The PDK used here is ASAP7 with modified .lib files: the timing, capacitance and power values were changed, while the .lef, .gds and wire RC files are unchanged. All results below are for the modified .lib, and differ from what the original PDK gives.

===== src/rtl/mux_n_scan.sv =====
// CHANNELS:1 WIDTH-bit multiplexer with a registered output and a valid/ready output handshake.
// In direct mode the external select chooses the channel; in scan mode an internal pointer visits each channel for DWELL words.
module mux_n_scan #(
    parameter int WIDTH    = 1,
    parameter int CHANNELS = 5,
    parameter int SEL_W    = 3,
    parameter int DWELL    = 4
) (
    input  logic                      clk_i,
    input  logic                      rst_ni,
    input  logic [CHANNELS*WIDTH-1:0] in_i,
    input  logic [SEL_W-1:0]          sel_i,
    input  logic                      mode_i,
    input  logic                      ready_i,
    output logic [WIDTH-1:0]          m_o,
    output logic [SEL_W-1:0]          chan_o,
    output logic                      valid_o,
    output logic                      err_o
);

    localparam logic [SEL_W:0]   NUM_CH  = (SEL_W+1)'(CHANNELS);
    localparam logic [SEL_W-1:0] LAST_CH = SEL_W'(CHANNELS - 1);
    localparam logic [7:0]       LAST_DW = 8'(DWELL - 1);

    logic [WIDTH-1:0] m_q, m_d;
    logic [SEL_W-1:0] chan_q, chan_d;
    logic             err_q, err_d;
    logic             valid_q, valid_d;
    logic [SEL_W-1:0] ptr_q, ptr_d;
    logic [7:0]       dwell_q, dwell_d;
    logic             mode_q;

    logic             load;
    logic             modeRise;
    logic [SEL_W-1:0] ptrEff;
    logic [7:0]       dwellEff;

    // A select value at or above CHANNELS never matches, so out-of-range yields zero.
    function automatic logic [WIDTH-1:0] pickChannel(input logic [CHANNELS*WIDTH-1:0] data,
                                                     input logic [SEL_W-1:0] idx);
        logic [WIDTH-1:0] result;
        result = '0;
        for (int k = 0; k < CHANNELS; k++) begin
            if (idx == SEL_W'(k)) result = data[k*WIDTH +: WIDTH];
        end
        return result;
    endfunction

    always_comb begin
        load     = !valid_q || ready_i;
        modeRise = mode_i && !mode_q;
        ptrEff   = modeRise ? '0 : ptr_q;
        dwellEff = modeRise ? '0 : dwell_q;

        m_d     = m_q;
        chan_d  = chan_q;
        err_d   = err_q;
        valid_d = valid_q;
        ptr_d   = ptrEff;
        dwell_d = dwellEff;

        if (load) begin
            valid_d = 1'b1;
            if (mode_i) begin
                m_d    = pickChannel(in_i, ptrEff);
                chan_d = ptrEff;
                err_d  = 1'b0;
                if (dwellEff == LAST_DW) begin
                    dwell_d = '0;
                    ptr_d   = (ptrEff == LAST_CH) ? '0 : ptrEff + 1'b1;
                end else begin
                    dwell_d = dwellEff + 8'd1;
                end
            end else if ({1'b0, sel_i} >= NUM_CH) begin
                m_d    = '0;
                chan_d = sel_i;
                err_d  = 1'b1;
            end else begin
                m_d    = pickChannel(in_i, sel_i);
                chan_d = sel_i;
                err_d  = 1'b0;
            end
        end
    end

    // The mode register tracks the input every cycle, including stalls, so edges are never missed.
    always_ff @(posedge clk_i or negedge rst_ni) begin
        if (!rst_ni) begin
            m_q     <= '0;
            chan_q  <= '0;
            err_q   <= 1'b0;
            valid_q <= 1'b0;
            ptr_q   <= '0;
            dwell_q <= '0;
            mode_q  <= 1'b0;
        end else begin
            m_q     <= m_d;
            chan_q  <= chan_d;
            err_q   <= err_d;
            valid_q <= valid_d;
            ptr_q   <= ptr_d;
            dwell_q <= dwell_d;
            mode_q  <= mode_i;
        end
    end

    assign m_o     = m_q;
    assign chan_o  = chan_q;
    assign err_o   = err_q;
    assign valid_o = valid_q;

endmodule

===== config.mk =====
export PLATFORM = asap7
export DESIGN_NAME = mux_n_scan
export DESIGN_NICKNAME = d
export VERILOG_FILES = /design/src/rtl/mux_n_scan.sv
export SDC_FILE = /design/constraint.sdc
export NUM_CORES = 1
export LEC_CHECK = 0
export BUFFER_PORTS_ARGS = -buffer_cell BUFx3_ASAP7_75t_R
export CORE_MARGIN = 1.2
export CORE_UTILIZATION = 51
export CORNER = TC
export CTS_BUF_LIST = BUFx2_ASAP7_75t_R
export DETAILED_ROUTE_END_ITERATION = 8
export PLACE_DENSITY = 0.7
export SLEW_MARGIN = 20
export SYNTH_ARGS = -nofsm -noshare
export SYNTH_HDL_FRONTEND = slang
export SYNTH_SLANG_ARGS = --single-unit
export TC_NLDM_LIB_FILES = /design/modified/asap7sc7p5t_AO_RVT_TT_nldm_211120.lib /design/modified/asap7sc7p5t_INVBUF_RVT_TT_nldm_220122.lib /design/modified/asap7sc7p5t_OA_RVT_TT_nldm_211120.lib /design/modified/asap7sc7p5t_SIMPLE_RVT_TT_nldm_211120.lib /design/modified/asap7sc7p5t_SEQ_RVT_TT_nldm_220123.lib

===== constraint.sdc =====
# times in ps, capacitances in fF
create_clock -name clk_i -period 580 [get_ports clk_i]
set_clock_uncertainty 20 [all_clocks]
set_input_delay 116 -clock clk_i [delete_from_list [all_inputs] [get_ports clk_i]]
set_output_delay 116 -clock clk_i [all_outputs]
set_load 0.5 [all_outputs]

===== asap7_excerpts/config.mk =====
# Excerpt of asap7/config.mk
# A value set with ?= is a default, which the design's own settings replace.
export DONT_USE_CELLS          = *x1p*_ASAP7* *xp*_ASAP7*
export DONT_USE_CELLS          += SDF* ICG*
export PLACE_DENSITY ?= 0.60
export MIN_ROUTING_LAYER       ?= M2
export MIN_CLK_ROUTING_LAYER   ?= M4
export MAX_ROUTING_LAYER       ?= M7

===== asap7_excerpts/tech.lef =====
# Excerpt of asap7/lef/asap7_tech_1x_201209.lef
LAYER M1
  TYPE ROUTING ;
  DIRECTION VERTICAL ;
  PITCH 0.036 ;
  WIDTH 0.018 ;
END M1
LAYER M2
  TYPE ROUTING ;
  DIRECTION HORIZONTAL ;
  WIDTH 0.018 ;
  PITCH 0.045 0.036 ;
END M2
LAYER M3
  TYPE ROUTING ;
  DIRECTION VERTICAL ;
  PITCH 0.036 ;
  WIDTH 0.018 ;
END M3
LAYER M4
  TYPE ROUTING ;
  DIRECTION HORIZONTAL ;
  PITCH 0.048 ;
  WIDTH 0.024 ;
END M4
LAYER M5
  TYPE ROUTING ;
  DIRECTION VERTICAL ;
  PITCH 0.048 ;
  WIDTH 0.024 ;
END M5
LAYER M6
  TYPE ROUTING ;
  DIRECTION HORIZONTAL ;
  PITCH 0.064 ;
  WIDTH 0.032 ;
END M6
LAYER M7
  TYPE ROUTING ;
  DIRECTION VERTICAL ;
  PITCH 0.064 ;
  WIDTH 0.032 ;
  TYPE ROUTING ;
  DIRECTION VERTICAL ;
END M7
# Excerpt of asap7/lef/asap7sc7p5t_28_R_1x_220121a.lef
SITE asap7sc7p5t
  CLASS CORE ;
  SIZE 0.054 BY 0.270 ;
END asap7sc7p5t

===== asap7_excerpts/setRC.tcl =====
# Excerpt of asap7/setRC.tcl
# kohm/um and fF/um, for estimates until the routed wires are extracted.
set_layer_rc -layer M2 -resistance 4.62311E-02 -capacitance 1.84542E-01
set_layer_rc -layer M3 -resistance 3.63251E-02 -capacitance 1.53955E-01
set_layer_rc -layer M4 -resistance 2.03083E-02 -capacitance 1.89434E-01
set_layer_rc -layer M5 -resistance 1.93005E-02 -capacitance 1.71593E-01
set_layer_rc -layer M6 -resistance 1.18619E-02 -capacitance 1.76146E-01
set_layer_rc -layer M7 -resistance 1.25311E-02 -capacitance 1.47030E-01
set_wire_rc -signal -resistance 3.23151E-02 -capacitance 1.73323E-01
set_wire_rc -clock -resistance 5.13971E-02 -capacitance 1.44549E-01

===== asap7_excerpts/modified/cells.lib =====
/* modified .lib: these are not the original PDK's values */
/* Excerpt of the modified library that the flow read. It holds, for a selection of cell families,
   the type with the most instances after synthesis of the first run. Some cells of the worst setup
   path after synthesis of the first run are included. Delay tables are given for some arcs of that
   path, cut to the rows and columns near its slews and loads. Where several tables fit an arc's
   edges, the slowest sets its delay; tables that set no delay on this path are left out. The other
   tables are samples, cut to their first index points. Units and nominal conditions, the same in
   each file, are given once. Everything else is left out. */
/* /design/modified/asap7sc7p5t_AO_RVT_TT_nldm_211120.lib (modified) */
library (asap7sc7p5t_AO_RVT_TT_nldm_211120) {
  delay_model : table_lookup;
  capacitive_load_unit (1,ff);
  leakage_power_unit : "1pW";
  time_unit : "1ps";
  voltage_unit : "1V";
  input_threshold_pct_fall : 50;
  input_threshold_pct_rise : 50;
  nom_voltage : 0.7;
  output_threshold_pct_fall : 50;
  output_threshold_pct_rise : 50;
  slew_lower_threshold_pct_fall : 10;
  slew_lower_threshold_pct_rise : 10;
  slew_upper_threshold_pct_fall : 90;
  slew_upper_threshold_pct_rise : 90;
  lu_table_template (delay_template_7x7_x1) {
    variable_1 : input_net_transition;
    variable_2 : total_output_net_capacitance;
  }
  power_lut_template (power_template_7x7_x1) {
    variable_1 : input_transition_time;
    variable_2 : total_output_net_capacitance;
  }
  cell (AO21x1_ASAP7_75t_R) {
    area : 0.08748;
    leakage_power () {
      value : 64.3065;
    }
    pin (Y) {
      direction : output;
      function : "(A1 * A2) + (B)";
      timing () {
        related_pin : "A1";
        timing_sense : positive_unate;
        timing_type : combinational;
        cell_rise (delay_template_7x7_x1) {
          index_1 ("5, 10");
          index_2 ("0.72, 1.44");
          values ( \
            "15.9871, 19.1249", \
            "17.0494, 20.1857" \
          );
        }
      }
      internal_power () {
        related_pin : "B";
        when : "(!A1 * !A2)";
        rise_power (power_template_7x7_x1) {
          index_1 ("5, 10");
          index_2 ("0.72, 1.44, 2.88");
          values ( \
            "0.0980398, 0.101972, 0.105192", \
            "0.0940046, 0.0977149, 0.101053" \
          );
        }
      }
    }
    pin (A1) {
      direction : input;
      capacitance : 0.422579;
      rise_capacitance : 0.422579;
      fall_capacitance : 0.416084;
    }
    pin (A2) {
      direction : input;
      capacitance : 0.433215;
      rise_capacitance : 0.433215;
      fall_capacitance : 0.432904;
    }
    pin (B) {
      direction : input;
      capacitance : 0.43376;
      rise_capacitance : 0.429028;
      fall_capacitance : 0.43376;
    }
  }
}
/* /design/modified/asap7sc7p5t_INVBUF_RVT_TT_nldm_220122.lib (modified) */
library (asap7sc7p5t_INVBUF_RVT_TT_nldm_211120) {
  lu_table_template (delay_template_7x7_x1) {
    variable_1 : input_net_transition;
    variable_2 : total_output_net_capacitance;
  }
  cell (BUFx2_ASAP7_75t_R) {
    area : 0.0729;
    leakage_power () {
      value : 65.4845;
    }
    pin (Y) {
      direction : output;
      function : "A";
      timing () {
        related_pin : "A";
        timing_sense : positive_unate;
        timing_type : combinational;
        cell_rise (delay_template_7x7_x1) {
          index_1 ("5, 10");
          index_2 ("1.44, 2.88, 5.76");
          values ( \
            "11.4832, 13.7314, 17.7828", \
            "12.6886, 14.8896, 19.0152" \
          );
        }
      }
    }
    pin (A) {
      direction : input;
      capacitance : 0.406052;
      rise_capacitance : 0.406052;
      fall_capacitance : 0.406015;
    }
  }
  cell (INVx1_ASAP7_75t_R) {
    area : 0.04374;
    leakage_power () {
      value : 33.7648;
    }
    pin (Y) {
      direction : output;
      function : "!A";
      timing () {
        related_pin : "A";
        timing_sense : negative_unate;
        timing_type : combinational;
        cell_rise (delay_template_7x7_x1) {
          index_1 ("5, 10, 20");
          index_2 ("0.72, 1.44");
          values ( \
            "4.62779, 6.59364", \
            "5.82857, 7.78265", \
            "7.76744, 10.23" \
          );
        }
      }
    }
    pin (A) {
      direction : input;
      capacitance : 0.632327;
      rise_capacitance : 0.632327;
      fall_capacitance : 0.63204;
    }
  }
}
/* /design/modified/asap7sc7p5t_OA_RVT_TT_nldm_211120.lib (modified) */
library (asap7sc7p5t_OA_RVT_TT_nldm_211120) {
  lu_table_template (delay_template_7x7_x1) {
    variable_1 : input_net_transition;
    variable_2 : total_output_net_capacitance;
  }
  power_lut_template (power_template_7x7_x1) {
    variable_1 : input_transition_time;
    variable_2 : total_output_net_capacitance;
  }
  cell (OA211x2_ASAP7_75t_R) {
    area : 0.11664;
    leakage_power () {
      value : 102.99;
    }
    pin (Y) {
      direction : output;
      function : "(A1 * B * C) + (A2 * B * C)";
      internal_power () {
        related_pin : "C";
        when : "(!A1 * A2 * B)";
        rise_power (power_template_7x7_x1) {
          index_1 ("5, 10, 20");
          index_2 ("1.44, 2.88, 5.76");
          values ( \
            "0.25908, 0.26759, 0.278463", \
            "0.256367, 0.265069, 0.276688", \
            "0.254434, 0.262469, 0.27339" \
          );
        }
      }
    }
    pin (A1) {
      direction : input;
      capacitance : 0.502735;
      rise_capacitance : 0.497617;
      fall_capacitance : 0.502735;
    }
    pin (A2) {
      direction : input;
      capacitance : 0.532415;
      rise_capacitance : 0.532151;
      fall_capacitance : 0.532415;
    }
    pin (B) {
      direction : input;
      capacitance : 0.405626;
      rise_capacitance : 0.405626;
      fall_capacitance : 0.399175;
    }
    pin (C) {
      direction : input;
      capacitance : 0.416588;
      rise_capacitance : 0.416588;
      fall_capacitance : 0.407732;
    }
  }
  cell (OAI21x1_ASAP7_75t_R) {
    area : 0.11664;
    pin (Y) {
      direction : output;
      function : "(!A1 * !A2) + (!B)";
      timing () {
        related_pin : "B";
        timing_sense : negative_unate;
        timing_type : combinational;
        when : "(!A1 * A2)";
        cell_fall (delay_template_7x7_x1) {
          index_1 ("5, 10");
          index_2 ("2.88, 5.76");
          values ( \
            "11.5117, 18.0242", \
            "12.7204, 19.295" \
          );
        }
      }
    }
    pin (A1) {
      direction : input;
      capacitance : 1.14577;
      rise_capacitance : 1.14577;
      fall_capacitance : 1.12996;
    }
    pin (A2) {
      direction : input;
      capacitance : 0.981072;
      rise_capacitance : 0.981072;
      fall_capacitance : 0.980995;
    }
    pin (B) {
      direction : input;
      capacitance : 1.28821;
      rise_capacitance : 1.28601;
      fall_capacitance : 1.28821;
    }
  }
}
/* /design/modified/asap7sc7p5t_SIMPLE_RVT_TT_nldm_211120.lib (modified) */
library (asap7sc7p5t_SIMPLE_RVT_TT_nldm_211120) {
  lu_table_template (delay_template_7x7_x1) {
    variable_1 : input_net_transition;
    variable_2 : total_output_net_capacitance;
  }
  cell (AND2x4_ASAP7_75t_R) {
    area : 0.1458;
    pin (Y) {
      direction : output;
      function : "(A * B)";
      timing () {
        related_pin : "B";
        timing_sense : positive_unate;
        timing_type : combinational;
        cell_rise (delay_template_7x7_x1) {
          index_1 ("5, 10");
          index_2 ("2.88, 5.76, 11.52");
          values ( \
            "15.314, 18.2599, 23.4068", \
            "16.5467, 19.4825, 24.6332" \
          );
        }
      }
    }
    pin (A) {
      direction : input;
      capacitance : 0.848941;
      rise_capacitance : 0.848941;
      fall_capacitance : 0.830116;
    }
    pin (B) {
      direction : input;
      capacitance : 0.818726;
      rise_capacitance : 0.817924;
      fall_capacitance : 0.818726;
    }
  }
  cell (AND3x1_ASAP7_75t_R) {
    area : 0.08748;
    leakage_power () {
      value : 57.4332;
    }
    pin (Y) {
      direction : output;
      function : "(A * B * C)";
    }
    pin (A) {
      direction : input;
      capacitance : 0.489497;
      rise_capacitance : 0.488955;
      fall_capacitance : 0.489497;
    }
    pin (B) {
      direction : input;
      capacitance : 0.459002;
      rise_capacitance : 0.459002;
      fall_capacitance : 0.449114;
    }
    pin (C) {
      direction : input;
      capacitance : 0.458401;
      rise_capacitance : 0.458401;
      fall_capacitance : 0.4476;
    }
  }
  cell (NAND2x1_ASAP7_75t_R) {
    area : 0.08748;
    leakage_power () {
      value : 80.2872;
    }
    pin (Y) {
      direction : output;
      function : "(!A) + (!B)";
      timing () {
        related_pin : "A";
        timing_sense : negative_unate;
        timing_type : combinational;
        cell_rise (delay_template_7x7_x1) {
          index_1 ("5, 10");
          index_2 ("0.72, 1.44");
          values ( \
            "11.8299, 15.2091", \
            "13.7854, 17.2756" \
          );
        }
      }
    }
    pin (A) {
      direction : input;
      capacitance : 0.81195;
      rise_capacitance : 0.81195;
      fall_capacitance : 0.782256;
    }
    pin (B) {
      direction : input;
      capacitance : 0.812071;
      rise_capacitance : 0.810851;
      fall_capacitance : 0.812071;
    }
  }
  cell (NOR2x1_ASAP7_75t_R) {
    area : 0.08748;
    leakage_power () {
      value : 38.5695;
    }
    pin (Y) {
      direction : output;
      function : "(!A * !B)";
      timing () {
        related_pin : "A";
        timing_sense : negative_unate;
        timing_type : combinational;
        cell_rise (delay_template_7x7_x1) {
          index_1 ("5, 10, 20");
          index_2 ("0.72, 1.44");
          values ( \
            "6.55228, 8.53302", \
            "7.6138, 9.61018", \
            "9.2992, 11.5207" \
          );
        }
      }
    }
    pin (A) {
      direction : input;
      capacitance : 1.0314;
      rise_capacitance : 0.992655;
      fall_capacitance : 1.0314;
    }
    pin (B) {
      direction : input;
      capacitance : 1.0477;
      rise_capacitance : 1.0477;
      fall_capacitance : 1.04515;
    }
  }
  cell (OR3x1_ASAP7_75t_R) {
    area : 0.08748;
    leakage_power () {
      value : 77.0535;
    }
    pin (Y) {
      direction : output;
      function : "(A) + (B) + (C)";
    }
    pin (A) {
      direction : input;
      capacitance : 0.508698;
      rise_capacitance : 0.508698;
      fall_capacitance : 0.506894;
    }
    pin (B) {
      direction : input;
      capacitance : 0.475633;
      rise_capacitance : 0.465899;
      fall_capacitance : 0.475633;
    }
    pin (C) {
      direction : input;
      capacitance : 0.475879;
      rise_capacitance : 0.465237;
      fall_capacitance : 0.475879;
    }
  }
  cell (OR5x1_ASAP7_75t_R) {
    area : 0.11664;
    pin (Y) {
      direction : output;
      function : "(A) + (B) + (C) + (D) + (E)";
      timing () {
        related_pin : "E";
        timing_sense : positive_unate;
        timing_type : combinational;
        cell_fall (delay_template_7x7_x1) {
          index_1 ("20, 40");
          index_2 ("0.72, 1.44, 2.88");
          values ( \
            "58.0978, 63.5291, 72.265", \
            "61.9745, 67.4222, 76.1458" \
          );
        }
      }
    }
    pin (A) {
      direction : input;
      capacitance : 0.444328;
      rise_capacitance : 0.444328;
      fall_capacitance : 0.443155;
    }
    pin (B) {
      direction : input;
      capacitance : 0.403914;
      rise_capacitance : 0.394014;
      fall_capacitance : 0.403914;
    }
    pin (C) {
      direction : input;
      capacitance : 0.402485;
      rise_capacitance : 0.392302;
      fall_capacitance : 0.402485;
    }
    pin (D) {
      direction : input;
      capacitance : 0.403027;
      rise_capacitance : 0.393055;
      fall_capacitance : 0.403027;
    }
    pin (E) {
      direction : input;
      capacitance : 0.435112;
      rise_capacitance : 0.424418;
      fall_capacitance : 0.435112;
    }
  }
  cell (TIEHIx1_ASAP7_75t_R) {
    area : 0.04374;
    leakage_power () {
      value : 0.806686;
    }
    pin (H) {
      direction : output;
      function : "1";
    }
  }
  cell (XOR2x2_ASAP7_75t_R) {
    area : 0.16038;
    leakage_power () {
      value : 212.973;
    }
    pin (Y) {
      direction : output;
      function : "(A * !B) + (!A * B)";
      timing () {
        related_pin : "B";
        timing_sense : negative_unate;
        timing_type : combinational;
        when : "A";
        cell_rise (delay_template_7x7_x1) {
          index_1 ("20, 40");
          index_2 ("1.44, 2.88");
          values ( \
            "24.5306, 26.9942", \
            "28.3502, 30.8565" \
          );
        }
      }
    }
    pin (A) {
      direction : input;
      capacitance : 0.828753;
      rise_capacitance : 0.755232;
      fall_capacitance : 0.828753;
    }
    pin (B) {
      direction : input;
      capacitance : 0.874828;
      rise_capacitance : 0.874828;
      fall_capacitance : 0.867903;
    }
  }
}
/* /design/modified/asap7sc7p5t_SEQ_RVT_TT_nldm_220123.lib (modified) */
library (asap7sc7p5t_SEQ_RVT_TT_nldm_220123) {
  lu_table_template (delay_template_7x7) {
    variable_1 : input_net_transition;
    variable_2 : total_output_net_capacitance;
  }
  power_lut_template (passive_power_template_7x1) {
    variable_1 : input_transition_time;
  }
  cell (DFFASRHQNx1_ASAP7_75t_R) {
    area : 0.37908;
    leakage_power () {
      value : 196.217;
    }
    pin (QN) {
      direction : output;
      function : "IQN";
      timing () {
        related_pin : "CLK";
        timing_sense : non_unate;
        timing_type : rising_edge;
        cell_rise (delay_template_7x7) {
          index_1 ("5, 10, 20");
          index_2 ("0.72, 1.44, 2.88");
          values ( \
            "38.4645, 42.3544, 48.7512", \
            "39.758, 43.6467, 50.0478", \
            "42.2746, 46.1762, 52.5704" \
          );
        }
      }
    }
    pin (CLK) {
      direction : input;
      capacitance : 0.337916;
      rise_capacitance : 0.337916;
      fall_capacitance : 0.3366;
      internal_power () {
        when : "(!D * !RESETN * !SETN * !QN)";
        rise_power (passive_power_template_7x1) {
          index_1 ("5, 10, 20");
          values ( \
            "0.371149, 0.36711, 0.360327" \
          );
        }
      }
    }
    pin (D) {
      direction : input;
      capacitance : 0.410026;
      rise_capacitance : 0.410026;
      fall_capacitance : 0.407891;
    }
    pin (RESETN) {
      direction : input;
      capacitance : 0.540047;
      rise_capacitance : 0.540047;
      fall_capacitance : 0.538247;
    }
    pin (SETN) {
      direction : input;
      capacitance : 0.787999;
      rise_capacitance : 0.786385;
      fall_capacitance : 0.787999;
    }
    ff (IQN,IQNN) {
      clear : "!SETN";
      clocked_on : "CLK";
      next_state : "!D";
      preset : "!RESETN";
    }
  }
}

# results with the modified .lib
[Word level (Yosys, flattened, before mapping)]
Index checks and enable logic that the tools add are counted.
Cells by class
  add/subtract/negate cells: 2
  multiply operators: 0
  div/mod/pow operators: 0
  order comparisons: 1
  eq/ne operators: 9
  shift operators: 0
  multiplexer cells: 24
  bitwise operators: 0
  reduce and logical (&&, ||, !) cells: 6
Operators by type and width (count)
  8-bit 2-to-1 mux: 4
  3-bit 2-to-1 mux: 6
  1-bit 2-to-1 mux: 14
  3-bit by 2-bit equality test with 1-bit output (second input constant): 4
  8-bit by 1-bit adder with 8-bit output (second input constant): 1
  8-bit by 2-bit equality test with 1-bit output (second input constant): 1
  3-bit by 1-bit equality test with 1-bit output (second input constant): 2
  3-bit equality test (second input constant): 2
  3-bit logical NOT: 2
  3-bit by 1-bit adder with 3-bit output (second input constant): 1
  3-bit >= comparator (second input constant): 1
  1-bit logical NOT: 2
  1-bit logical AND: 1
  1-bit logical OR: 1
Storage, ports and cells
  register bits after elaboration: 18
  latch bits: 0
  RAM bits: 0
  bits in read-only memories: 0
  bits of input ports: 12
  output and inout bits: 6
  word-level logic and storage cells: 49
  memories kept: 0

[Depth between registers and ports, before layout]
Gate-level depths: netlist of the first run.
  depth in word-level cells: 10
  mapped depth: 6
  mapped depth without buffers: 5

[Worst setup path after synthesis of the first run]
No wires, ideal clock.
  path kind: input port to flip-flop
  start point: input port mode_i
  end point: register dwell_q[7]
  setup time: 13.8 ps
  data arrival time: 305.8 ps
  data required time: 546.2 ps
  slack: 240.4 ps
  stages on the path: 5
  path buffers: 0
  cell sequence: OAI21x1 -> OR5x1 -> OR5x1 -> XOR2x2 -> AND2x4
On the way
  longest elaborated chain between the ends: 6
  elaborated cells on any way between the ends: 7
  classes of those cells: add/sub (1); eq/ne (1); mux (4); reduce/logical (1)
Ends and longest elaborated chain
  start: declaration: RTL line 13  | input logic mode_i,
  1-bit logical AND: RTL line 51  | modeRise = mode_i && !mode_q;
  8-bit 2-to-1 mux: RTL line 53  | dwellEff = modeRise ? '0 : dwell_q;
  8-bit by 1-bit adder with 8-bit output / 8-bit by 2-bit equality test with 1-bit output (equally long branches): RTL line 72, 68
  8-bit 2-to-1 mux: RTL line 68  | if (dwellEff == LAST_DW) begin
  8-bit 2-to-1 mux: RTL line 64  | if (mode_i) begin
  8-bit 2-to-1 mux *: RTL line 62  | if (load) begin
  net dwell_d[7]: RTL line 30  | logic [7:0] dwell_q, dwell_d;
  end signal: assignment: RTL line 102  | dwell_q <= dwell_d;
  end: declaration: RTL line 30
The timed path passes the listed nets; every way through them passes the cells marked *.
A chain may end at the register's enable or synchronous reset.

[Worst setup path after layout of the first run]
Ends and elaborated chain as after synthesis.

[Cells and area after synthesis of the first run, for the excerpt's cell types]
Cells by type
  INVx1: count 19, total area 0.831 µm²
  DFFASRHQNx1: count 18, total area 6.823 µm²
  AO21x1: count 10, total area 0.875 µm²
  BUFx2: count 9, total area 0.656 µm²
  OA211x2: count 8, total area 0.933 µm²
  AND3x1: count 6, total area 0.525 µm²
  NAND2x1: count 6, total area 0.525 µm²
  OAI21x1: count 5, total area 0.583 µm²
  NOR2x1: count 5, total area 0.437 µm²
  OR3x1: count 5, total area 0.437 µm²
  XOR2x2: count 3, total area 0.481 µm²
  OR5x1: count 3, total area 0.350 µm²
  AND2x4: count 1, total area 0.146 µm²
  TIEHIx1: count 1, total area 0.044 µm²
  other types (9): count 19, total area 2.085 µm²
  total: count 118, total area 15.732 µm²

[Worst setup path after synthesis of the first run, arc by arc]
No wires, ideal clock.
Start of the path
  path kind: input port to flip-flop
  arrival at the input port: 116.0 ps
Arcs
  OAI21x1: timing arc B to Y, transitions rise to fall, slew at the input 0.0 ps, fanout 6, output load 4.31 fF, arc delay 13.5 ps, output arrival 129.5 ps
  OR5x1: timing arc E to Y, transitions fall to fall, slew at the input 26.7 ps, fanout 4, output load 2.77 fF, arc delay 72.9 ps, output arrival 202.4 ps
  OR5x1: timing arc E to Y, transitions fall to fall, slew at the input 36.9 ps, fanout 2, output load 1.32 fF, arc delay 65.9 ps, output arrival 268.3 ps
  XOR2x2: timing arc B to Y, transitions fall to rise, slew at the input 24.9 ps, fanout 1, output load 0.82 fF, arc delay 24.4 ps, output arrival 292.7 ps
  AND2x4: timing arc B to Y, transitions rise to rise, slew at the input 6.6 ps, fanout 1, output load 0.41 fF, arc delay 13.2 ps, output arrival 305.8 ps
End of the path
  data arrival time: 305.8 ps
  data required time: 546.2 ps
  slack: 240.4 ps

# results with the modified .lib
==> summary.txt, run 1 <==
Outcome
  • Outcome: finished clean

Run
  • Total of max-cap violations: 0

Critical path
  • Critical Path Fanout Max: 12
  • Crit path launch type: input port
  • Critical path's most frequent cell: OR5x1
  • Setup CP Type: in -> reg
  • CP Data Required Time: 574 ps
  • Buf/Inv on CP: 1
  • Reg2reg path depth: 5
  • Critical path depth in cells: 6
  • Critical Path AT: 334 ps
  • Slowest cell on crit path: OR5x1
  • CP cell instances: BUFx3 > OAI21x1 > OR5x1 > OR5x1 > XOR2x2 > AND2x4
  • Critical Path Sink Type: flop
  • CP delay by family, top: simple AND/OR/NAND/NOR gates
  • CP max stage delay: 76 ps

Yosys
  • Syn Std Cell Area: 15.7 um^2
  • Sequential share of the synthesized area: 43.4%
  • Yosys warning total: 1
  • Synthesis-stage register bit count: 18
  • Syn Inst Count: 118
  • Synth unique cells: 23
  • Mapped Avg Cell Area: 0.133 um^2

Global routing
  • Total GRT Usage: 5.64%
  • M3 usage: 11.6%
  • Global route hottest layer: M2
  • Global-route wire length before repair: 451 um
  • Vias in the first global route: 1070
  • GR Overflow Total: 0
  • GR M4 Demand/Resource: 1.90%
  • Largest net degree at the start of global routing: 19
  • Grt M2 use: 11.6%

Layout
  • Fin util: 63.1%
  • Antenna diodes: 0
  • Nets: 161
  • Area of the multi-input gates: 7.38 um^2
  • Reg area: 6.82 um^2
  • Share of cells above drive strength 1: 26.4%
  • Filler cells: 166
  • Area delta synth->final: 19.4%
  • Design area: 18.8 um^2

Pwr
  • Peak VDD IR: 2.64 mV
  • Pwr Total: 76.4 uW
  • Pwr Density: 4070 nW/um^2
  • Leak: 8.10 nW

Drt
  • Initial DRC Count: 24
  • Drt pass-1 iters: 2
  • DR WL/cell: 1.43 um
  • Antenna-violating nets left: 0
  • DR vias/cell: 6.05
  • Total Wirelength: 268 um
  • Vias: 1138
  • Drc violations: 0

Floorplan
  • Starting Density: 52.9%
  • Die X: 7.95 um
  • Die Y: 7.95 um
  • I/O Pins: 18
  • Row Count: 20
  • Core ar.: 29.7 um^2
  • Die area: 63.3 um^2

Place
  • Port Buf Inserts: 17
  • Post-place instance area: 18.5 um^2
  • Post-DP HPWL: 213 um
  • Placer Congestion: 0.470

CTS
  • Max Root-Sink Buffers: 2
  • CTS buffer count: 3
  • Hold buffer count at CTS: 0
  • Clock Sinks: 18
  • Clk root buf: BUFx2
  • TritonCTS clock tree: built
  • Post-CTS sizing: 0
  • Post-CTS Setup Inserts: 0
  • Clock latency on the worst-skew pair: 28 ps
  • CTS H-tree lvls: 1
  • CTS clk-pin slew, worst paths: 17 ps

STA
  • Fmax achieved: 2950 MHz
  • Slew headroom: 77.4%
  • Fin crit share: 58.5%
  • Max-slew violation count: 0
  • Tmin final: 340 ps
  • RSZ-0062 raised after global routing: no
  • Slew @ Worst Pin: 72.2 ps
  • Final setup vio count: 0
  • Fin Setup TNS: 0 ps
  • Final Hold Viols: 0

Worst hold path
  • Hold Path Class: reg -> reg
  • Hold depth: 1
-- final cells by class --
type,instances,area share [%]
clock buffers,3,1.16
clock inverters,1,0.233
inverters,19,4.43
multi-input cells,71,39.3
flip-flops and latches,18,36.3
well taps,40,6.21
tie cells,19,4.43
repair buffers,17,7.92
-- cells by family (layout without fill, tap and decap cells) --
kind of cell,after synthesis,count (layout),synth area share [%]
buffers and inverters,28,40,9.45
xor gates and xnor gates,4,4,4.08
AOI/OAI and AO/OA,31,31,21.1
other,1,19,0.278
and+or+nand+nor,36,36,21.7
DFF,18,18,43.4
-- worst paths after layout --
check / start / slack (ps) / end
max in group asynchronous: rst_ni / 464 / ptr_q[2]
setup reg to reg: valid_o / 290 / dwell_q[7]
min in group asynchronous: rst_ni / 64 / valid_o
setup / recovery: mode_i / 240 / dwell_q[7]
hold reg to reg: chan_o[0] / 22 / chan_o[0]
hold / removal: chan_o[0] / 22 / chan_o[0]
-- synthesized netlist by cell type --
cell,n,area (um^2)
NOR2x1,5,0.437
AO21x1,10,0.875
OR4x1,4,0.408
AND2x4,1,0.146
AND2x2,3,0.262
BUFx2,9,0.656
OR5x1,3,0.350
INVx1,19,0.831
OA211x2,8,0.933
NAND2x1,6,0.525
AOI21x1,4,0.467
AO32x1,1,0.117
XOR2x2,3,0.481
OAI22x1,1,0.146
OR3x1,5,0.437
XNOR2x2,1,0.160
AND3x1,6,0.525
OR2x2,1,0.0875
OA21x2,2,0.204
OAI21x1,5,0.583
DFFASRHQNx1,18,6.82
TIEHIx1,1,0.0437
AND5x1,2,0.233
-- sequential cells by signal (all words and copies together) (netlist names) --
register and count:
dwell_q 8, valid_o 1, chan_o 3, m_o 1, ptr_q 3, mode_q 1
err_o 1
-- metrics by stage --
stage	std cells	hold WS, ps	worst slack, ps
6_report	188	22.3	240
4_1_cts	188	22.8	241
3_5_place_dp	184	23.3	212
5_1_grt	188	24.2	238
3_3_place_gp	184	22.9	216
2_1_floorplan	136	21.4	240
-- routing by layer --
layer	wire, um	up-vias
M3	137	61
M5	14	0
M7	0	-
M2	93	621
M1	-	441
M4	22	15
M6	0	0
-- power by group --
part | internal (mW) | total [mW] | leakage (nW) | switching, mW
Sequential | 0.0402 | 0.0443 | 1.92 | 0.00412
Combinational | 0.0105 | 0.0176 | 6.07 | 0.00708
Clock | 0.00528 | 0.0145 | 0.115 | 0.00925
-- cells in the final DEF, fill, tap and decap left out, drive strengths merged --
cell       count
DFFASRHQN     18
OR4            4
TIEHI         19
BUF           20
AO21          10
OAI21          5
OAI22          1
AND5           2
AOI21          4
AO32           1
AND2           4
NAND2          6
AND3           6
INV           20
OA21           2
XOR2           3
OR3            5
NOR2           5
OA211          8
XNOR2          1
OR5            3
OR2            1
Note: power is estimated with default switching activity, not from simulation.
==> run 2: changes to the inputs <==
Clock period 580 ps to 340 ps, I/O delays scaled along.
# results with the modified .lib
==> run 2 against run 1 <==
Against the previous run:
- clock power increased by 68%
- core utilization increased by 0.29 points
- clock-buffer cell count unchanged
- design area increased by 0.47%
- critical endpoint unchanged
- hold slack got worse by 6.3 ps
==> summary.txt, run 2 (synthesized netlist as in run 1, its figures left out) <==
Critical path
  • Crit path launch type: input port (unchanged)
  • Worst R2R Setup Slack: 66 ps (was 290 ps)
  • Critical Path Fanout Max: 12 (unchanged)
  • CP delay by family, top: simple AND/OR/NAND/NOR gates (unchanged)
  • Slowest cell on crit path: OR5x1 (unchanged)
  • Buf/Inv on CP: 1 (unchanged)
  • CP Data Required Time: 334 ps (was 574 ps)
  • CP cell instances: BUFx3 > OAI21x1 > OR5x1 > OR5x1 > XOR2x2 > AND2x4 (unchanged)
  • Critical path's most frequent cell: OR5x1 (unchanged)
  • RR Endpoint: dwell_q[7] (unchanged)
  • Setup CP Type: in -> reg (unchanged)
  • FF-to-FF Start: valid_o (unchanged)
  • Reg2reg path depth: 5 (unchanged)
  • Critical Path Sink Type: flop (unchanged)
  • CP max stage delay: 64 ps (was 76 ps)
  • Critical Path AT: 270 ps (was 334 ps)

Global routing
  • Total GRT Usage: 5.56% (was 5.64%)
  • Largest net degree at the start of global routing: 19 (unchanged)
  • Global-route wire length before repair: 447 um (was 451 um)
  • GR Overflow Total: 0 (unchanged)
  • Vias in the first global route: 1057 (was 1070)

Pwr
  • Seq pwr share: 58.2% (was 57.9%)
  • Pwr Density: 6910 nW/um^2 (was 4070 nW/um^2)
  • Net Switching: 34.7 uW (was 20.4 uW)
  • Logic pwr share: 23.1% (about the same)
  • Peak VDD IR: 5.21 mV (was 2.64 mV)
  • Switch share: 26.7% (about the same)
  • Clock power share: 18.7% (was 19.0%)
  • Internal power: 95.5 uW (was 56.0 uW)
  • Leak: 8.20 nW (was 8.10 nW)

STA
  • Final setup vio count: 0 (unchanged)
  • Tmin final: 276 ps
  • Fmax achieved: 3630 MHz
  • Final Hold Viols: 0 (unchanged)
  • Slew headroom: 77.6% (was 77.4%)
  • Max-slew violation count: 0 (unchanged)
  • Fin Setup TNS: 0 ps (unchanged)
  • Minimum hold slack: 16.0 ps (was 22.3 ps)
  • RSZ-0062 raised after global routing: no (unchanged)
  • Fin crit share: 81.1%
  • Slew @ Worst Pin: 71.6 ps (was 72.2 ps)

Layout
  • Max reg flops: 8 (unchanged)
  • Antenna diodes: 0 (unchanged)
  • Filler cells: 182 (was 166)
  • Nets: 162 (was 161)
  • Share of cells above drive strength 1: 26.8% (was 26.4%)
  • Area delta synth->final: 19.9% (was 19.4%)
  • Area of the multi-input gates: 7.38 um^2 (unchanged)
  • Fin util: 63.4% (was 63.1%)
  • Most frequent cells in the layout: 20 x INVx1, 19 x TIEHIx1, 18 x DFFASRHQNx1, 18 x BUFx3, 10 x AO21x1 (was 20 x INVx1, 19 x TIEHIx1, 18 x DFFASRHQNx1)
  • Reg area: 6.82 um^2 (unchanged)
  • Leading cell type in the layout, fill and taps excluded: INVx1 (unchanged)
  • Largest Register: dwell_q (unchanged)

Drt
  • Vias: 1104 (was 1138)
  • Antenna-violating nets left: 0 (unchanged)
  • Initial DRC Count: 23 (was 24)
  • DR vias/cell: 5.84 (was 6.05)
  • Total Wirelength: 267 um (was 268 um)
  • Drt pass-1 iters: 3 (was 2)
  • DR WL/cell: 1.41 um (was 1.43 um)
  • Drc violations: 0 (unchanged)

CTS
  • TritonCTS clock tree: built (unchanged)
  • CTS clk-pin slew, worst paths: 18 ps (was 17 ps)
  • Clk root buf: BUFx2 (unchanged)
  • CTS H-tree lvls: 1 (unchanged)
  • Max Root-Sink Buffers: 2 (unchanged)
  • Post-CTS sizing: 0 (unchanged)
  • Clock latency on the worst-skew pair: 27 ps (was 28 ps)
  • Clock Sinks: 18 (unchanged)
  • Hold buffer count at CTS: 0 (unchanged)
  • CTS buffer count: 3 (unchanged)
  • Post-CTS Setup Inserts: 0 (unchanged)

Floorplan
  • Row Count: 20 (unchanged)
  • Die Y: 7.95 um (unchanged)
  • Die X: 7.95 um (unchanged)
  • Die area: 63.3 um^2 (unchanged)
  • I/O Pins: 18 (unchanged)
  • Starting Density: 52.9% (unchanged)
  • Core ar.: 29.7 um^2 (unchanged)

Place
  • Post-DP HPWL: 212 um (was 213 um)
  • Placer Congestion: 0.483 (was 0.470)
  • Port Buf Inserts: 17 (unchanged)

Outcome
  • Outcome: finished clean (unchanged)

Worst hold path
  • Hold Path Class: in -> async (was reg -> reg)

Run
  • Total of max-cap violations: 0 (unchanged)
-- run 2: area by class of cell --
cell class                 count  share of cell area (%)
tap                           40                    6.18
clock buffer                   3                    1.16
sequential                    18                    36.2
clock inverter                 1                   0.232
timing repair buffer          18                    8.35
tie                           19                    4.40
multi-input combinational     71                    39.1
inverter                      19                    4.40
-- run 2: routing by layer --
layer  routed length, um  vias up  global-route usage [%]
M1                     -      443                       -
M2                    97      595                    12.4
M3                   133       51                    11.0
M4                    23       15                    1.63
M5                    13        0                    2.23
M6                     0        0                       0
M7                     0        -                       0
-- run 2: per-stage QoR --
step	setup slack (ps)	cells	cell area [um^2]	total power, mW
after detailed placement	37.2	185	18.6	0.107
after global routing	60.6	189	18.9	0.136
final	64.3	189	18.9	0.130
after CTS	65.6	189	18.9	0.132
after floorplan	48.4	136	16.5	0.0995
after global placement	39.4	185	18.6	0.107
-- run 2: power groups by stage --
stage	Combinational (mW)	Sequential [mW]	Clock, mW
4_1_cts	0.0303	0.0757	0.0256
3_5_place_dp	0.0302	0.0773	0
2_1_floorplan	0.0254	0.0742	0
3_3_place_gp	0.0299	0.0771	0
5_1_grt	0.0321	0.0763	0.0272
6_report	0.0301	0.0758	0.0244
-- run 2: worst max path at each step --
stage                  to    start  cells after the start  slack [ps]
2_1_floorplan  dwell_q[7]   mode_i                      5          48
3_3_place_gp   dwell_q[7]   mode_i                      6          39
3_5_place_dp   dwell_q[7]   mode_i                      6          37
4_1_cts        dwell_q[7]   mode_i                      6          66
5_1_grt        dwell_q[7]  valid_o                      5          61
6_report       dwell_q[7]   mode_i                      6          64
-- run 2: worst register-to-register path: cells and delay by family, from the launching register on --
family / cells / stage delay, ps
xor+xnor: 1 / 25
simple gates: 3 / 141
flops: 1 / 55
compound gates: 1 / 22
==> run 3: changes to the inputs <==
Clock period 340 ps to 260 ps, I/O delays scaled along.
# results with the modified .lib
==> run 3 against run 2 <==
Against the previous run:
- sequential share of layout area down 1.6 points
- routed wire length up 6.4%
- design area up 4.6%
- largest cell class unchanged
- hold slack worse by 5.7 ps
- die area unchanged
- flip-flop and latch count unchanged
- sequential power up 27%
- critical path depth down 1
- register-to-register slack worse by 58 ps
- core utilization up 2.9 points
- via count up 7.1%
- largest power group unchanged
- critical endpoint unchanged
==> summary.txt, run 3 (synthesized netlist as in run 1, its figures left out) <==
CTS
  • Max Root-Sink Buffers: 2 (unchanged)
  • Clock Sinks: 18 (unchanged)
  • CTS H-tree lvls: 1 (unchanged)
  • TritonCTS clock tree: built (unchanged)
  • CTS buffer count: 3 (unchanged)
  • CTS clk-pin slew, worst paths: 17 ps (was 18 ps)
  • Clock latency on the worst-skew pair: 27 ps (about the same)
  • Post-CTS Setup Inserts: 0 (unchanged)
  • Clk root buf: BUFx2 (unchanged)

Critical path
  • CP max stage delay: 64 ps (about the same)
  • Critical Path Fanout Max: 2 (was 12)
  • Crit path launch type: flop (was input port)
  • Buf/Inv on CP: 0 (was 1)
  • RR Endpoint: dwell_q[7] (unchanged)
  • CP Data Required Time: 254 ps (was 334 ps)
  • CP cell instances: OAI21x1 > OR5x1 > OR5x1 > XOR2x2 > AND2x4 (was BUFx3 > OAI21x1 > OR5x1 > OR5x1 > XOR2x2 > AND2x4)
  • Worst setup path endpoint: dwell_q[7] (unchanged)
  • Critical Path AT: 246 ps (was 270 ps)
  • Crit. Startpoint: valid_o (was mode_i)
  • Setup CP Type: reg -> reg (was in -> reg)
  • Critical Path Sink Type: flop (unchanged)
  • Worst R2R Setup Slack: 8 ps (was 66 ps)
  • Critical path depth in cells: 5 (was 6)
  • Reg2reg path depth: 5 (unchanged)
  • CP delay by family, top: simple AND/OR/NAND/NOR gates (unchanged)
  • Slowest cell on crit path: OR5x1 (unchanged)
  • Critical path's most frequent cell: OR5x1 (unchanged)
  • FF-to-FF Start: valid_o (unchanged)

Drt
  • M4 WL: 19 um (was 23 um)
  • Initial DRC Count: 12 (was 23)
  • DR vias/cell: 5.94 (was 5.84)
  • Total Wirelength: 284 um (was 267 um)
  • M2 WL: 104 um (was 97 um)
  • Antenna-violating nets left: 0 (unchanged)
  • DR WL/cell: 1.43 um (was 1.41 um)
  • Vias: 1182 (was 1104)
  • Drc violations: 0 (unchanged)
  • M3 wire len: 149 um (was 133 um)
  • Drt pass-1 iters: 2 (was 3)

Floorplan
  • I/O Pins: 18 (unchanged)
  • Row Count: 20 (unchanged)
  • Core ar.: 29.7 um^2 (unchanged)
  • Die area: 63.3 um^2 (unchanged)
  • Die X: 7.95 um (unchanged)
  • Starting Density: 52.9% (unchanged)
  • Die Y: 7.95 um (unchanged)

Run
  • Total of max-cap violations: 0 (unchanged)

Layout
  • Antenna diodes: 0 (unchanged)
  • Finished Layout Cells: 199 (was 189)
  • Nets: 172 (was 162)
  • Share of cells above drive strength 1: 31.4% (was 26.8%)
  • Most frequent cells in the layout: 27 x BUFx3, 20 x INVx1, 19 x TIEHIx1 (was 20 x INVx1, 19 x TIEHIx1, 18 x DFFASRHQNx1, 18 x BUFx3, 10 x AO21x1)
  • Leading cell type in the layout, fill and taps excluded: BUFx3 (was INVx1)
  • Design area: 19.7 um^2 (was 18.9 um^2)
  • Largest Register: dwell_q (unchanged)
  • Max reg flops: 8 (unchanged)
  • Area delta synth->final: 25.4% (was 19.9%)
  • Fin util: 66.3% (was 63.4%)
  • Filler cells: 171 (was 182)

STA
  • Final worst slack: 8.18 ps (was 64.3 ps)
  • Max-slew violation count: 0 (unchanged)
  • Fmax achieved: 3970 MHz
  • Slew headroom: 77.7% (was 77.6%)
  • Fin crit share: 96.9%
  • Tmin final: 252 ps
  • Slew @ Worst Pin: 71.2 ps (was 71.6 ps)
  • RSZ-0062 raised after global routing: no (unchanged)
  • Minimum hold slack: 10.3 ps (was 16.0 ps)
  • Final Hold Viols: 0 (unchanged)
  • Final setup vio count: 0 (unchanged)

Global routing
  • Vias in the first global route: 1146 (was 1057)
  • Total GRT Usage: 5.93% (was 5.56%)
  • Largest net degree at the start of global routing: 19 (unchanged)
  • GR Overflow Total: 0 (unchanged)
  • Global-route wire length before repair: 471 um (was 447 um)

Outcome
  • Outcome: finished clean (unchanged)

Worst hold path
  • Hold Path Class: in -> async (unchanged)

Pwr
  • Peak VDD IR: 4.99 mV (was 5.21 mV)
  • Pwr Density: 8970 nW/um^2 (was 6910 nW/um^2)
  • Leak: 8.80 nW (was 8.20 nW)

Place
  • Post-DP HPWL: 234 um (was 212 um)
  • Port Buf Inserts: 17 (unchanged)
  • Placer Congestion: 0.476 (was 0.483)
  • Post-placement setup slack: -3.43 ps (was 37.2 ps)
  • Cells after DPL: 194 (was 185)
  • Post-place instance area: 19.4 um^2 (was 18.6 um^2)
## run 3: cell types whose count changed in the layout (fill, tap and decap cells not counted), sizes merged
cell / previous run / this run
BUF: 21 / 31
## run 3: cell type report
cell class | instances | area, um^2 | area share, %
clock buffer | 3 | 0.219 | 1.11
clock inverter | 1 | 0.0437 | 0.222
inverter | 19 | 0.831 | 4.21
multi-input combinational | 71 | 7.38 | 37.4
sequential | 18 | 6.82 | 34.6
tap | 40 | 1.17 | 5.91
tie | 19 | 0.831 | 4.21
timing repair buffer | 28 | 2.43 | 12.3
## run 3: worst register-to-register path, stage by stage, from the launching register on
cell and delay (ps):
DFFASRHQNx1 49, OAI21x1 10, OR5x1 58, OR5x1 64, XOR2x2 24, AND2x4 13
## run 3: layer usage
metal	GRT usage (%)	vias up	part of all wire, %
M7	0	-	0
M1	-	463	-
M3	12.7	62	52
M4	1.69	14	6.7
M6	0	0	0
M5	1.95	0	3.2
M2	12.4	643	37
## run 3: report_power, final
part           internal, mW  switching, mW  total [mW]
combinational        0.0288         0.0203      0.0491
clock                0.0118         0.0199      0.0317
sequential           0.0896        0.00651      0.0961
## run 3: worst min path at each step
| stage | from | slack, ps | end |
|---|---|---|---|
| finish | rst_ni | 10 | dwell_q[2] |
| CTS | rst_ni | 0.8 | dwell_q[2] |
| global route | rst_ni | 9 | dwell_q[2] |
| floorplan | rst_ni | 16 | chan_o[0] |
| global placement | chan_o[0] | 23 | chan_o[0] |
| detailed placement | chan_o[0] | 23 | chan_o[0] |
## run 3: repair_timing
| action | in CTS | in global routing |
|---|---|---|
| gates resized for setup | 0 | 0 |
| endpoints found under the hold margin | 0 | 7 |
| hold buffers | 0 | 1 |
## run 3: metrics by stage
step	TNS, ps	total power [mW]
5_1_grt	0	0.182
4_1_cts	0	0.177
2_1_floorplan	-15.8	0.130
3_5_place_dp	-3.43	0.147
3_3_place_gp	-0.861	0.146
6_report	0	0.177
